<file path="src/rtl/uart_debug_loader.sv">
// uart_debug_loader
// Command decoder sitting behind the debug UART receiver. Interprets a small
// byte protocol, assembles 32-bit instruction words (MSB first) and writes
// them into instruction memory, drives run/step control to the pipeline and
// answers every command with a one-byte ACK or NAK.
//
// Commands (decoded in IDLE):
//   'L' <count> <4*count bytes> : load words from address 0 (count 0 = 256)
//   'R' : free-run        'H' : halt
//   'S' : single step (only while halted, NAK otherwise)
//
// Ports:
//   i_clock      system clock
//   i_reset      asynchronous active-low reset
//   i_rx_data    received byte, valid with i_rx_done
//   i_rx_done    one-cycle new-byte tick
//   i_tx_done    one-cycle tick, transmitter finished the reply
//   o_tx_data    reply byte (held until i_tx_done)
//   o_tx_start   one-cycle transmit start pulse
//   o_mem_wr_en  one-cycle instruction memory write strobe
//   o_mem_addr   word address of the write
//   o_mem_data   word being written
//   o_run        processor free-running level
//   o_step       one-cycle single-step pulse
//   o_busy       high whenever not idle
module uart_debug_loader #(
  parameter int                N_BITS         = 8,
  parameter int                WORD_BITS      = 32,
  parameter int                ADDR_BITS      = 10,
  parameter int                TIMEOUT_CYCLES = 1000000,
  parameter logic [N_BITS-1:0] ACK_BYTE       = 8'hAA,
  parameter logic [N_BITS-1:0] NAK_BYTE       = 8'hEE
) (
  input  logic                 i_clock,
  input  logic                 i_reset,
  input  logic [N_BITS-1:0]    i_rx_data,
  input  logic                 i_rx_done,
  input  logic                 i_tx_done,
  output logic [N_BITS-1:0]    o_tx_data,
  output logic                 o_tx_start,
  output logic                 o_mem_wr_en,
  output logic [ADDR_BITS-1:0] o_mem_addr,
  output logic [WORD_BITS-1:0] o_mem_data,
  output logic                 o_run,
  output logic                 o_step,
  output logic                 o_busy
);

  localparam int TMO_W = $clog2(TIMEOUT_CYCLES);
  localparam int CNT_W = N_BITS + 1;
  localparam logic [TMO_W-1:0]  TMO_LAST = TMO_W'(TIMEOUT_CYCLES - 1);
  localparam logic [N_BITS-1:0] CMD_LOAD = N_BITS'(8'h4C);
  localparam logic [N_BITS-1:0] CMD_RUN  = N_BITS'(8'h52);
  localparam logic [N_BITS-1:0] CMD_HALT = N_BITS'(8'h48);
  localparam logic [N_BITS-1:0] CMD_STEP = N_BITS'(8'h53);

  typedef enum logic [2:0] {
    S_IDLE, S_GET_COUNT, S_GET_BYTE, S_WRITE, S_SEND, S_WAIT_TX
  } state_t;

  state_t               state_q, state_d;
  logic                 run_q, run_d;
  logic                 step_q, step_d;
  logic                 wr_en_q, wr_en_d;
  logic                 tx_start_q, tx_start_d;
  logic                 busy_q, busy_d;
  logic [N_BITS-1:0]    reply_q, reply_d;
  logic [WORD_BITS-1:0] word_q, word_d;
  logic [ADDR_BITS-1:0] addr_q, addr_d;
  logic [CNT_W-1:0]     cnt_q, cnt_d;
  logic [1:0]           idx_q, idx_d;
  logic [TMO_W-1:0]     tmo_q, tmo_d;

  always_comb begin
    state_d = state_q;
    run_d   = run_q;
    reply_d = reply_q;
    word_d  = word_q;
    addr_d  = addr_q;
    cnt_d   = cnt_q;
    idx_d   = idx_q;
    tmo_d   = tmo_q;
    step_d  = 1'b0;

    case (state_q)
      S_IDLE: begin
        tmo_d = '0;
        if (i_rx_done) begin
          state_d = S_SEND;
          case (i_rx_data)
            CMD_LOAD: begin
              run_d   = 1'b0;
              state_d = S_GET_COUNT;
            end
            CMD_RUN: begin
              run_d   = 1'b1;
              reply_d = ACK_BYTE;
            end
            CMD_HALT: begin
              run_d   = 1'b0;
              reply_d = ACK_BYTE;
            end
            CMD_STEP: begin
              // Stepping a free-running core is refused.
              if (run_q) begin
                reply_d = NAK_BYTE;
              end else begin
                step_d  = 1'b1;
                reply_d = ACK_BYTE;
              end
            end
            default: reply_d = NAK_BYTE;
          endcase
        end
      end

      S_GET_COUNT: begin
        // A byte arriving on the expiry cycle takes priority over the abort.
        if (i_rx_done) begin
          cnt_d   = (i_rx_data == '0) ? {1'b1, {N_BITS{1'b0}}} : {1'b0, i_rx_data};
          addr_d  = '0;
          idx_d   = '0;
          tmo_d   = '0;
          state_d = S_GET_BYTE;
        end else if (tmo_q == TMO_LAST) begin
          reply_d = NAK_BYTE;
          state_d = S_SEND;
        end else begin
          tmo_d = tmo_q + 1'b1;
        end
      end

      S_GET_BYTE: begin
        if (i_rx_done) begin
          word_d = {word_q[WORD_BITS-N_BITS-1:0], i_rx_data};
          tmo_d  = '0;
          if (idx_q == 2'd3) begin
            idx_d   = '0;
            state_d = S_WRITE;
          end else begin
            idx_d = idx_q + 1'b1;
          end
        end else if (tmo_q == TMO_LAST) begin
          // Words already written stay in memory.
          reply_d = NAK_BYTE;
          state_d = S_SEND;
        end else begin
          tmo_d = tmo_q + 1'b1;
        end
      end

      S_WRITE: begin
        addr_d = addr_q + 1'b1;
        cnt_d  = cnt_q - 1'b1;
        if (cnt_q == CNT_W'(1)) begin
          reply_d = ACK_BYTE;
          state_d = S_SEND;
        end else begin
          state_d = S_GET_BYTE;
        end
      end

      S_SEND: state_d = S_WAIT_TX;

      // Received bytes are ignored here and in SEND.
      S_WAIT_TX: if (i_tx_done) state_d = S_IDLE;

      default: state_d = S_IDLE;
    endcase

    // Outputs are registered from the next state so each pulse lines up
    // with the cycle its state is occupied.
    wr_en_d    = (state_d == S_WRITE);
    tx_start_d = (state_d == S_SEND);
    busy_d     = (state_d != S_IDLE);
  end

  always_ff @(posedge i_clock or negedge i_reset) begin
    if (!i_reset) begin
      state_q    <= S_IDLE;
      run_q      <= 1'b0;
      step_q     <= 1'b0;
      wr_en_q    <= 1'b0;
      tx_start_q <= 1'b0;
      busy_q     <= 1'b0;
      reply_q    <= '0;
      word_q     <= '0;
      addr_q     <= '0;
      cnt_q      <= '0;
      idx_q      <= '0;
      tmo_q      <= '0;
    end else begin
      state_q    <= state_d;
      run_q      <= run_d;
      step_q     <= step_d;
      wr_en_q    <= wr_en_d;
      tx_start_q <= tx_start_d;
      busy_q     <= busy_d;
      reply_q    <= reply_d;
      word_q     <= word_d;
      addr_q     <= addr_d;
      cnt_q      <= cnt_d;
      idx_q      <= idx_d;
      tmo_q      <= tmo_d;
    end
  end

  assign o_tx_data   = reply_q;
  assign o_tx_start  = tx_start_q;
  assign o_mem_wr_en = wr_en_q;
  assign o_mem_addr  = addr_q;
  assign o_mem_data  = word_q;
  assign o_run       = run_q;
  assign o_step      = step_q;
  assign o_busy      = busy_q;

endmodule

</file>
<file path="config.mk">
export PLATFORM = ihp-sg13g2
export DESIGN_NAME = uart_debug_loader
export DESIGN_NICKNAME = d
export VERILOG_FILES = /design/src/rtl/uart_debug_loader.sv
export SDC_FILE = /design/constraint.sdc
export NUM_CORES = 1
export LEC_CHECK = 0
export BUFFER_PORTS_ARGS = -buffer_cell sg13g2_buf_2
export CORE_UTILIZATION = 57
export DETAILED_ROUTE_END_ITERATION = 8
export PLACE_DENSITY = 0.82
export SYNTH_ARGS = -nofsm -noshare
export SYNTH_HDL_FRONTEND = slang
export SYNTH_SLANG_ARGS = --single-unit
</file>
<file path="constraint.sdc">
create_clock -name i_clock -period 1.7 [get_ports i_clock]
set_clock_uncertainty 0.2 [all_clocks]
set_input_delay 0.34 -clock i_clock [delete_from_list [all_inputs] [get_ports i_clock]]
set_output_delay 0.34 -clock i_clock [all_outputs]
set_load 0.03 [all_outputs]
</file>
Yosys cells after proc, flatten, opt, wreduce, memory -nomap -nowiden
Cells that the tools add are included.
- input bits: 12
- flip-flop bits (word level): 89
- output and inout port bits: 55
- word-level logic and storage cells: 88
- $add $sub $neg: 4
- multiplexer cells: 33
- reduce and logical (&&, ||, !) cells: 17
- equal/unequal tests: 22
- operators with widths (kind ; number):
    $pmux W8 S3 ; 2
    $mux W20 ; 2
    $pmux W20 S2 ; 1
    $eq A8 B7 Y1 const B ; 4
    $mux W8 ; 4
    $mux W3 ; 8
    $add A20 B1 Y20 const B ; 1
    $eq A20 B20 Y1 const B ; 1
    $pmux W10 S2 ; 1
    $mux W9 ; 2
    $pmux W3 S6 ; 1
    $pmux W9 S2 ; 1
    $ne A2 B2 Y1 const B ; 6
    $add A10 B1 Y10 const B ; 1
    $mux W10 ; 1
    $eq A3 B2 Y1 const B ; 3
    $eq A3 B3 Y1 const B ; 3
    $eq A9 B1 Y1 const B ; 1
    $sub A9 B1 Y9 const B ; 1
    $logic_not A8 Y1 ; 1
    $reduce_bool A2 Y1 ; 4
    $mux W7 ; 1
    $mux W2 ; 3
    $reduce_and A2 Y1 ; 3
    13 further kinds ; 20

Depth between registers and ports, before layout
Gate-level depths: netlist (run 1).
- depth in word-level cells: 5
- mapped depth: 9
- gate-level depth less buffers: 6

Least setup slack after synthesis (run 1)
OpenSTA, ideal clock, no wires.
- path type: input port to flip-flop
- start: input i_rx_done
- end: register word_q[10], in the netlist o_mem_data[10]
- path slack: 193 ps
- buffers on the path: 3
- setup time: 123 ps
- data arrival time: 1184 ps
- stages: 5
- required time: 1377 ps
- cell sequence: buf_1 and4_1 buf_1 buf_1 mux2_1
- word-level cells in the longest chain between the ends: 1
- RTL lines (element ; line ; source):
    start, declared ; 37 ; input logic i_rx_done,
    $reduce_and A2 Y1 (no source line) ; n/a ;
    end signal, assigned ; 200 ; word_q <= word_d;
    end, declared ; 68 ; logic [WORD_BITS-1:0] word_q, word_d;
Every way passes these cells.
A chain may end at the register's enable or synchronous reset.

Worst setup path in the final report (run 1)
- start: register tmo_q[2]
- end: register reply_q[6], in the netlist o_tx_data[6]
- word-level cells in the longest chain between the ends: 3
- RTL lines (element ; line ; source):
    start, declared ; 72 ; logic [TMO_W-1:0] tmo_q, tmo_d;
    start signal, assigned ; 204 ; tmo_q <= tmo_d;
    $eq A20 B20 Y1 ; 125, 143 ;
    $ne A2 B1 Y1 (no source line) ; n/a ;
    $reduce_and A6 Y1 (no source line) ; n/a ;
    end signal, assigned ; 199 ; reply_q <= reply_d;
    end, declared ; 67 ; logic [N_BITS-1:0] reply_q, reply_d;
Every way passes these cells.

==> results of run 1 <==
==> sequential cells by signal, indices dropped and copies added, names as in the netlist <==
signal and count:
o_mem_addr 10, o_step 1, tmo_q 20, cnt_q 9
state_q 3, o_mem_data 32, o_busy 1, o_tx_start 1
o_run 1, o_tx_data 2, o_mem_wr_en 1, idx_q 2
==> cell families (layout without fill, tap and decap cells) <==
logic type      count (synthesis)  in the layout  synth area share, %
flops                          83             83                 54.9
other cells                     1              2               0.0980
mux                            33             33                 8.09
buf+inv                        37            160                 3.68
xor+xnor                        9              9                 1.76
compound gates                 90             90                 11.7
simple gates                  160            160                 19.7
==> power by group through the flow <==
| stage | sequential (uW) | clock [uW] | combinational [uW] |
|---|---|---|---|
| 2_1_floorplan | 3980 | 0 | 828 |
| 3_3_place_gp | 3680 | 0 | 1730 |
| 3_5_place_dp | 3700 | 0 | 1790 |
| 4_1_cts | 3680 | 1280 | 1810 |
| 5_1_grt | 3730 | 1350 | 1990 |
| 6_report | 3670 | 1260 | 1840 |
==> Yosys cell counts, drive strengths merged (8+ instances only) <==
cell | n | area (um^2)
o21ai | 53 | 481
nand3 | 16 | 145
nor2 | 39 | 283
nand4 | 9 | 98.0
nand2b | 12 | 109
mux2 | 33 | 599
a21o | 8 | 102
dfrbpq | 83 | 4070
inv | 14 | 78.0
a21oi | 21 | 191
and2 | 10 | 90.7
nand2 | 30 | 218
nor2b | 8 | 76.2
nor3 | 10 | 90.7
buf | 23 | 194
nor4 | 8 | 131
==> layout make-up <==
cell class | instances | share of cell area (%)
Inverter | 14 | 0.894
Clock inverter | 13 | 0.810
Clock buffer | 17 | 4.49
Timing Repair Buffer | 116 | 12.0
Multi-Input combinational cell | 292 | 35.0
Sequential cell | 83 | 46.6
Tie cell | 2 | 0.166
==> stage by stage <==
step	hold WS, ns	cell area [um^2]
floorplan	0.0668	7410
global placement	0.0868	8160
detailed placement	0.0983	8160
CTS	0.00848	8630
global route	0.00304	8730
finish	0.0232	8730
==> path summary, 6_finish.rpt <==
check | start | end | slack (ns)
setup / recovery | tmo_q[2] | o_tx_data[6] | 0.08
max in group asynchronous | i_reset | o_mem_data[12] | 0.78
hold reg to reg | tmo_q[19] | tmo_q[19] | 0.10
setup reg to reg | tmo_q[2] | o_tx_data[6] | 0.08
hold / removal | i_rx_data[3] | o_mem_data[3] | 0.02
min in group asynchronous | i_reset | tmo_q[17] | 0.18
==> worst max-delay path, delay by kind of cell, from the launching register on <==
family | cells | cell delay (ns)
mux | 1 | 0.17
compound gates | 1 | 0.08
buf+inv | 1 | 0.11
flops | 1 | 0.21
simple gates | 4 | 0.73
==> layer usage <==
layer	share of wire, %	up-vias	track usage (%)	wire [um]
Metal1	-	1749	-	-
Metal4	2.2	0	0.0623	301
Metal3	45	58	12.8	6060
Metal5	0	-	0	0
Metal2	53	1560	22.5	7160
==> what timing repair did <==
| item | in CTS | in global routing |
|---|---|---|
| gates resized for setup | 0 | 2 |
| hold buffers | 0 | 1 |
| endpoints found under the setup margin | 0 | 15 |
| setup buffers | 0 | 11 |
| hold endpoints to repair | 0 | 1 |
==> flow_summary.toml, run 1 <==
[layout]
multi_input_area_um2 = 3060
fillerInstances = 559
layout_commonest_cell = "dfrbpq_1"
regArea_um2 = 4070
stdcell_count = 537
drive_above_1_share_pct = 19.2
fin_util_pct = 70.3
syn2layout_area_growth_pct = 17.9
antenna_cells = 0
final_cell_mix = "dfrbpq_1 (82), buf_2 (71), o21ai_1 (53), nor2_1 (39), buf_1 (38)"
layout.nets = 538

[die]
pin_count = 67
start_util_pct = 59.6
fp.dieW_um = 149
row_count = 29
die_height_um = 149
core_area_um2 = 12400
tap_cells = 0
die_area_um2 = 22200

[pwr]
power_frac_seq_pct = 54.3
total_power_uw = 6770
power.static_leakage_uw = 0.286
power-per-cell-area_nw_per_um2 = 775
switching_share_pct = 28.0
p_clk_share_pct = 18.6
p_comb_share_pct = 27.1
peakVddDrop_uv = 10100
p_int_uw = 4870
power_switching_uw = 1900

[clock_tree]
insertion_delay_ns = 0.33
cts.sink_count = 83
cts-root-buf = "buf_4"
numCtsBuffers = 17
h-tree-depth = 4
clkTransAtPathRegs_ns = 0.03
cts_tree = "built"
clock_path_buffers = 2

[sta]
fin_crit_sh_pct = 95.0
drv_fanout = 1
rsz0062_at_grt = "true"
setup_violations = 0
fin_tns_setup_ns = 0
tightest_slew_ns = 0.357
relSlewSlack_pct = 85.7
worst_slack_ns = 0.0845
period_needed_ns = 1.62
slew_viol_final = 0
max_freq_mhz = 619
finalHoldViolCount = 0

[placed_design]
place_hpwl_um = 10200
dp_cells = 495
io_buffer_count = 64
preCtsSetupSlack_ns = 0.0293
gp_congestion = 0.508

[detailed_routing]
wirelength_um = 13500
first_pass_iters = 4
drtAntennaViolNets = 0
drtIter0Drc = 231
wl_per_cell_um = 25.2
drc = 0
via_per_inst = 6.27
num_vias = 3367

[global_routing]
grt_pass1_wl_um = 21500
grt-ovfl-total = 0
grt_start_max_net_pins = 17
antenna_found_initial = 0
grt_use_total_pct = 8.57
first_global_vias = 3359

[setup_path]
cp-end-kind = "flip-flop"
r2r_cells = 7
crit_chain = "and4_2 -> and3_2 -> nand3_1 -> buf_1 -> o21ai_1 -> nand3_1 -> mux2_1"
cp.required_ns = 1.72
start_kind = "flip-flop"
crit_type = "reg2reg"
crit_top_cell = "nand3_1"
crit_arrival_ns = 1.63
critPathSlowestCell = "and4_2"
slowest_delay_ns = 0.22
critPathMaxFanout = 5

[logic_synthesis]
syn_area_um2 = 7400
synth_cells = 413
ys_types = 34
ys.flop_type = "dfrbpq_1"
synth-seq-area-share_pct = 54.9
ys_ff_latch = 83
synth_warnings = 1
syn_avg_cell_area_um2 = 17.9

[min_path]
min-delay-path-class = "in2reg"
hold_depth = 2

[job]
cap_viol_max_count = 0

[outcome]
outcome = "finished with violations"
violations = "max-fanout violations"
Note: power is estimated with default switching activity, not from simulation.
==> run 2: changes to the inputs <==
--- a/config.mk
+++ b/config.mk
@@ -6,9 +6,10 @@
 export NUM_CORES = 1
 export LEC_CHECK = 0
 export BUFFER_PORTS_ARGS = -buffer_cell sg13g2_buf_2
-export CORE_UTILIZATION = 57
+export CORE_UTILIZATION = 58
+export CTS_BUF_LIST = sg13g2_buf_4 sg13g2_buf_8
 export DETAILED_ROUTE_END_ITERATION = 8
-export PLACE_DENSITY = 0.82
+export PLACE_DENSITY = 0.83
 export SYNTH_ARGS = -nofsm -noshare
 export SYNTH_HDL_FRONTEND = slang
 export SYNTH_SLANG_ARGS = --single-unit
==> run 2 against run 1 <==
The run still ends with max-fanout violations unresolved. First-iteration DRC count increased by 27%. Global-route usage increased by 0.18 points. Sequential share of layout area increased by 0.80 points. Core utilization decreased by 0.62 points.
==> flow_summary.toml, run 2 (same netlist as run 1, synthesis figures left out) <==
[outcome]
outcome = "finished with violations"
violations = "max-fanout violations"

[sta]
setup_violations = 0
tightest_slew_ns = 0.257
relSlewSlack_pct = 89.7
finalHoldViolCount = 0
slew_viol_final = 0
fin_crit_sh_pct = 94.5
fin_tns_setup_ns = 0
max_freq_mhz = 622
period_needed_ns = 1.61
rsz0062_at_grt = "false"
drv_fanout = 1

[placed_design]
place_hpwl_um = 10200
gp_congestion = 0.504
io_buffer_count = 64

[layout]
antenna_cells = 0
syn2layout_area_growth_pct = 15.9
final_cell_mix = "dfrbpq_1 (83), buf_2 (71), o21ai_1 (53), nor2_1 (39)"
largest_reg_flops = 32
layout.nets = 527
layout_commonest_cell = "dfrbpq_1"
fillerInstances = 582
drive_above_1_share_pct = 18.6

[clock_tree]
cts-hold-fix-buffers = 0
clock_path_buffers = 2
h-tree-depth = 4
cts-root-buf = "buf_4"
cts.sink_count = 83
numCtsBuffers = 17
insertion_delay_ns = 0.33
cts_tree = "built"
clkTransAtPathRegs_ns = 0.03

[detailed_routing]
drtAntennaViolNets = 0
wl_per_cell_um = 25.6
via_per_inst = 6.29
first_pass_iters = 4
drtIter0Drc = 294
wirelength_um = 13500
num_vias = 3307
drc = 0

[pwr]
total_power_uw = 6670
peakVddDrop_uv = 13200
power.static_leakage_uw = 0.281
power-per-cell-area_nw_per_um2 = 777

[setup_path]
start_kind = "flip-flop"
cp-end-kind = "flip-flop"
critPathMaxFanout = 6
cp.required_ns = 1.71
crit_arrival_ns = 1.62
crit_type = "reg2reg"

[global_routing]
grt_use_total_pct = 8.75
grt_start_max_net_pins = 17
antenna_found_initial = 0
first_global_vias = 3423
grt_pass1_wl_um = 22100
grt-ovfl-total = 0

[die]
fp.dieW_um = 148
core_area_um2 = 12300
pin_count = 67
tap_cells = 0
row_count = 29
die_area_um2 = 21900
start_util_pct = 60.1
die_height_um = 148

[min_path]
min-delay-path-class = "in2reg"

[job]
cap_viol_max_count = 0
-- run 2: final cells by class --
class | count | area, um^2 | area share, %
multi-input combinational | 292 | 3060 | 35.7
inverter | 14 | 78.0 | 0.909
clock inverter | 13 | 70.8 | 0.825
clock buffer | 17 | 392 | 4.57
timing repair buffer | 105 | 898 | 10.5
tie | 2 | 14.5 | 0.169
sequential | 83 | 4070 | 47.4
-- run 2: worst paths after layout --
kind                                       end  cells past startpoint  slack [ns]         start
min in group asynchronous             tmo_q[2]                      1        0.05       i_reset
worst min register to register        cnt_q[8]                      2        0.10      cnt_q[8]
worst max-delay path                 tmo_q[19]                      7        0.09      tmo_q[1]
worst min-delay path                    o_step                      3        0.02  i_rx_data[0]
max in group asynchronous       o_mem_data[15]                      3        0.78       i_reset
worst max register to register       tmo_q[19]                      7        0.09      tmo_q[1]
-- run 2: timing repair --
action	CTS	global route
setup endpoints to repair	0	10
gates resized for setup	0	1
setup buffers	0	2
hold endpoints to repair	0	0
-- run 2: metal layers --
| layer | vias up | wire length, um | global-route usage, % |
|---|---|---|---|
| Metal5 | - | 0 | 0 |
| Metal4 | 0 | 481 | 0 |
| Metal3 | 90 | 6140 | 13.5 |
| Metal2 | 1494 | 6870 | 22.5 |
| Metal1 | 1723 | - | - |
-- run 2: power by group --
| group | switching, uW | internal, uW | total, uW |
|---|---|---|---|
| Clock | 524 | 732 | 1260 |
| Combinational | 1060 | 681 | 1740 |
| Sequential | 283 | 3390 | 3670 |
| Total | 1860 | 4800 | 6670 |
-- run 2: worst max-delay path: stages, from the launching register on --
cell,delay (ns)
dfrbpq_1,0.18
buf_1,0.13
nand4_1,0.25
nor4_2,0.20
and4_1,0.26
a21oi_1,0.09
o21ai_1,0.11
nand2_1,0.06
-- run 2: per-stage QoR --
stage	setup slack [ns]	utilization [%]	cell area, um^2	cells	hold WS (ns)
6_report	0.0931	69.7	8580	526	0.0215
3_3_place_gp	0.0723	65.8	8100	494	0.0859
4_1_cts	0.0313	69.5	8560	524	0.00851
2_1_floorplan	0.193	-	7410	414	0.0668
5_1_grt	0.00720	69.7	8580	526	0.00737
3_5_place_dp	0.0434	65.8	8100	494	0.0842
==> run 3: changes to the inputs <==
--- a/config.mk
+++ b/config.mk
@@ -9,7 +9,7 @@
 export CORE_UTILIZATION = 58
 export CTS_BUF_LIST = sg13g2_buf_4 sg13g2_buf_8
 export DETAILED_ROUTE_END_ITERATION = 8
-export PLACE_DENSITY = 0.83
+export PLACE_DENSITY = 0.94
 export SYNTH_ARGS = -nofsm -noshare
 export SYNTH_HDL_FRONTEND = slang
 export SYNTH_SLANG_ARGS = --single-unit
==> run 3 against run 2 <==
The run still ends with max-fanout violations unresolved. Non-clock buffer count grew 1. Worst hold slack gained 0.0070 ns. Fmax rose by 1.7%. Core utilization rose by 0.46 points. Critical path depth rose by 1. Setup slack improved by 0.026 ns. Clock power about the same. Die area did not move. Cell area grew 0.66%. First-iteration DRC count decreased by 14%. Highest routed layer unchanged.
==> flow_summary.toml, run 3 (same netlist as run 1, synthesis figures left out) <==
[outcome]
outcome = "finished with violations"
violations = "max-fanout violations"

[sta]
max_freq_mhz = 633
fin_tns_setup_ns = 0
slew_viol_final = 0
tightest_slew_ns = 0.255
drv_fanout = 1
holdWs_ns = 0.0285
setup_violations = 0
period_needed_ns = 1.58
relSlewSlack_pct = 89.8
fin_crit_sh_pct = 93.0
finalHoldViolCount = 0
rsz0062_at_grt = "false"

[pwr]
power_frac_seq_pct = 54.8
power_switching_uw = 1910
power.static_leakage_uw = 0.292
power-per-cell-area_nw_per_um2 = 780
switching_share_pct = 28.4
p_int_uw = 4820
p_comb_share_pct = 26.6
p_clk_share_pct = 18.6
peakVddDrop_uv = 8880

[detailed_routing]
drtIter0Drc = 254
wirelength_um = 14400
drc = 0
num_vias = 3471
first_pass_iters = 4
via_per_inst = 6.59
wl_per_cell_um = 27.3
drtAntennaViolNets = 0

[global_routing]
use_metal4_pct = 0.253
grt_start_max_net_pins = 17
grt_pass1_wl_um = 22500
busiest_layer = "Metal2"
grt-ovfl-total = 0
grt_use_total_pct = 9.04
first_global_vias = 3311
metal3_usage_pct = 13.0
antenna_found_initial = 0
use_metal2_pct = 24.3

[die]
die_height_um = 148
fp.dieW_um = 148
die_area_um2 = 21900
pin_count = 67
row_count = 29
start_util_pct = 60.1
tap_cells = 0
core_area_um2 = 12300

[layout]
layout.nets = 528
fillerInstances = 520
stdcell_area_um2 = 8640
layout_commonest_cell = "dfrbpq_1"
syn2layout_area_growth_pct = 16.7
final_cell_mix = "dfrbpq_1 (82), buf_2 (76), o21ai_1 (53), nor2_1 (39), mux2_1 (33)"
multi_input_area_um2 = 3060
regArea_um2 = 4070
fin_util_pct = 70.1
drive_above_1_share_pct = 19.9
antenna_cells = 0
largest_reg_flops = 32

[clock_tree]
numCtsBuffers = 17
cts_tree = "built"
clock_path_buffers = 2
h-tree-depth = 4
clkTransAtPathRegs_ns = 0.03
cts.sink_count = 83
insertion_delay_ns = 0.33
cts-root-buf = "buf_4"

[placed_design]
place_hpwl_um = 10800
io_buffer_count = 64
place_area_um2 = 8140
gp_congestion = 0.523

[job]
cap_viol_max_count = 0

[setup_path]
start_kind = "flip-flop"
cp.required_ns = 1.69
critPathMaxFanout = 7
crit_type = "reg2reg"
crit_arrival_ns = 1.57
cp-end-kind = "flip-flop"

[min_path]
min-delay-path-class = "in2reg"
==> run 3: cell count changes in the layout (fill, tap and decap cells not counted), sizes merged <==
cell,delta
dlygate4sd3,+1
==> run 3: final cells by class <==
class,count,area share (%)
Timing Repair Buffer,106,11.1
Sequential cell,83,47.1
Clock inverter,13,0.819
Inverter,14,0.903
Tie cell,2,0.168
Clock buffer,17,4.54
Multi-Input combinational cell,292,35.4
==> run 3: power by group through the flow <==
stage	combinational (uW)	sequential, uW	clock (uW)
2_1_floorplan	828	3980	0
3_3_place_gp	1690	3680	0
3_5_place_dp	1760	3710	0
4_1_cts	1790	3690	1270
5_1_grt	1940	3740	1340
6_report	1790	3690	1250
==> run 3: worst max-delay path: stages (launching register included) <==
cell      delay, ns
dfrbpq_1       0.21
and4_2         0.23
and3_2         0.18
nand4_1        0.13
nand4_1        0.09
buf_2          0.13
buf_2          0.12
o21ai_1        0.09
o21ai_1        0.06
==> run 3: final timing paths <==
kind	from	endpoint	slack (ns)	cells after the start
max	tmo_q[3]	tmo_q[2]	0.12	8
min	i_rx_data[0]	o_step	0.03	3
max reg2reg	tmo_q[3]	tmo_q[2]	0.12	8
min reg2reg	tmo_q[10]	tmo_q[10]	0.10	2
max in group asynchronous	i_reset	state_q[0]	0.81	3
min in group asynchronous	i_reset	tmo_q[3]	0.07	1
==> run 3: per-stage QoR <==
stage,worst slack [ns],instances,power (uW)
final,0.119,527,6740
after global routing,0.0264,527,7020
after CTS,0.00388,525,6740
after detailed placement,0.0448,495,5470
after global placement,0.141,495,5370
after floorplan,0.193,414,4810
==> run 3: layer usage <==
| metal | vias up | routed length, um |
|---|---|---|
| Metal5 | - | 0 |
| Metal4 | 0 | 811 |
| Metal3 | 145 | 5990 |
| Metal2 | 1601 | 7560 |
| Metal1 | 1725 | - |
==> run 3: what timing repair did <==
action | in CTS | in global routing
hold buffers | 0 | 1
resized for setup | 0 | 4
hold endpoints to repair | 0 | 1
endpoints found under the setup margin | 0 | 7
setup buffers | 0 | 1
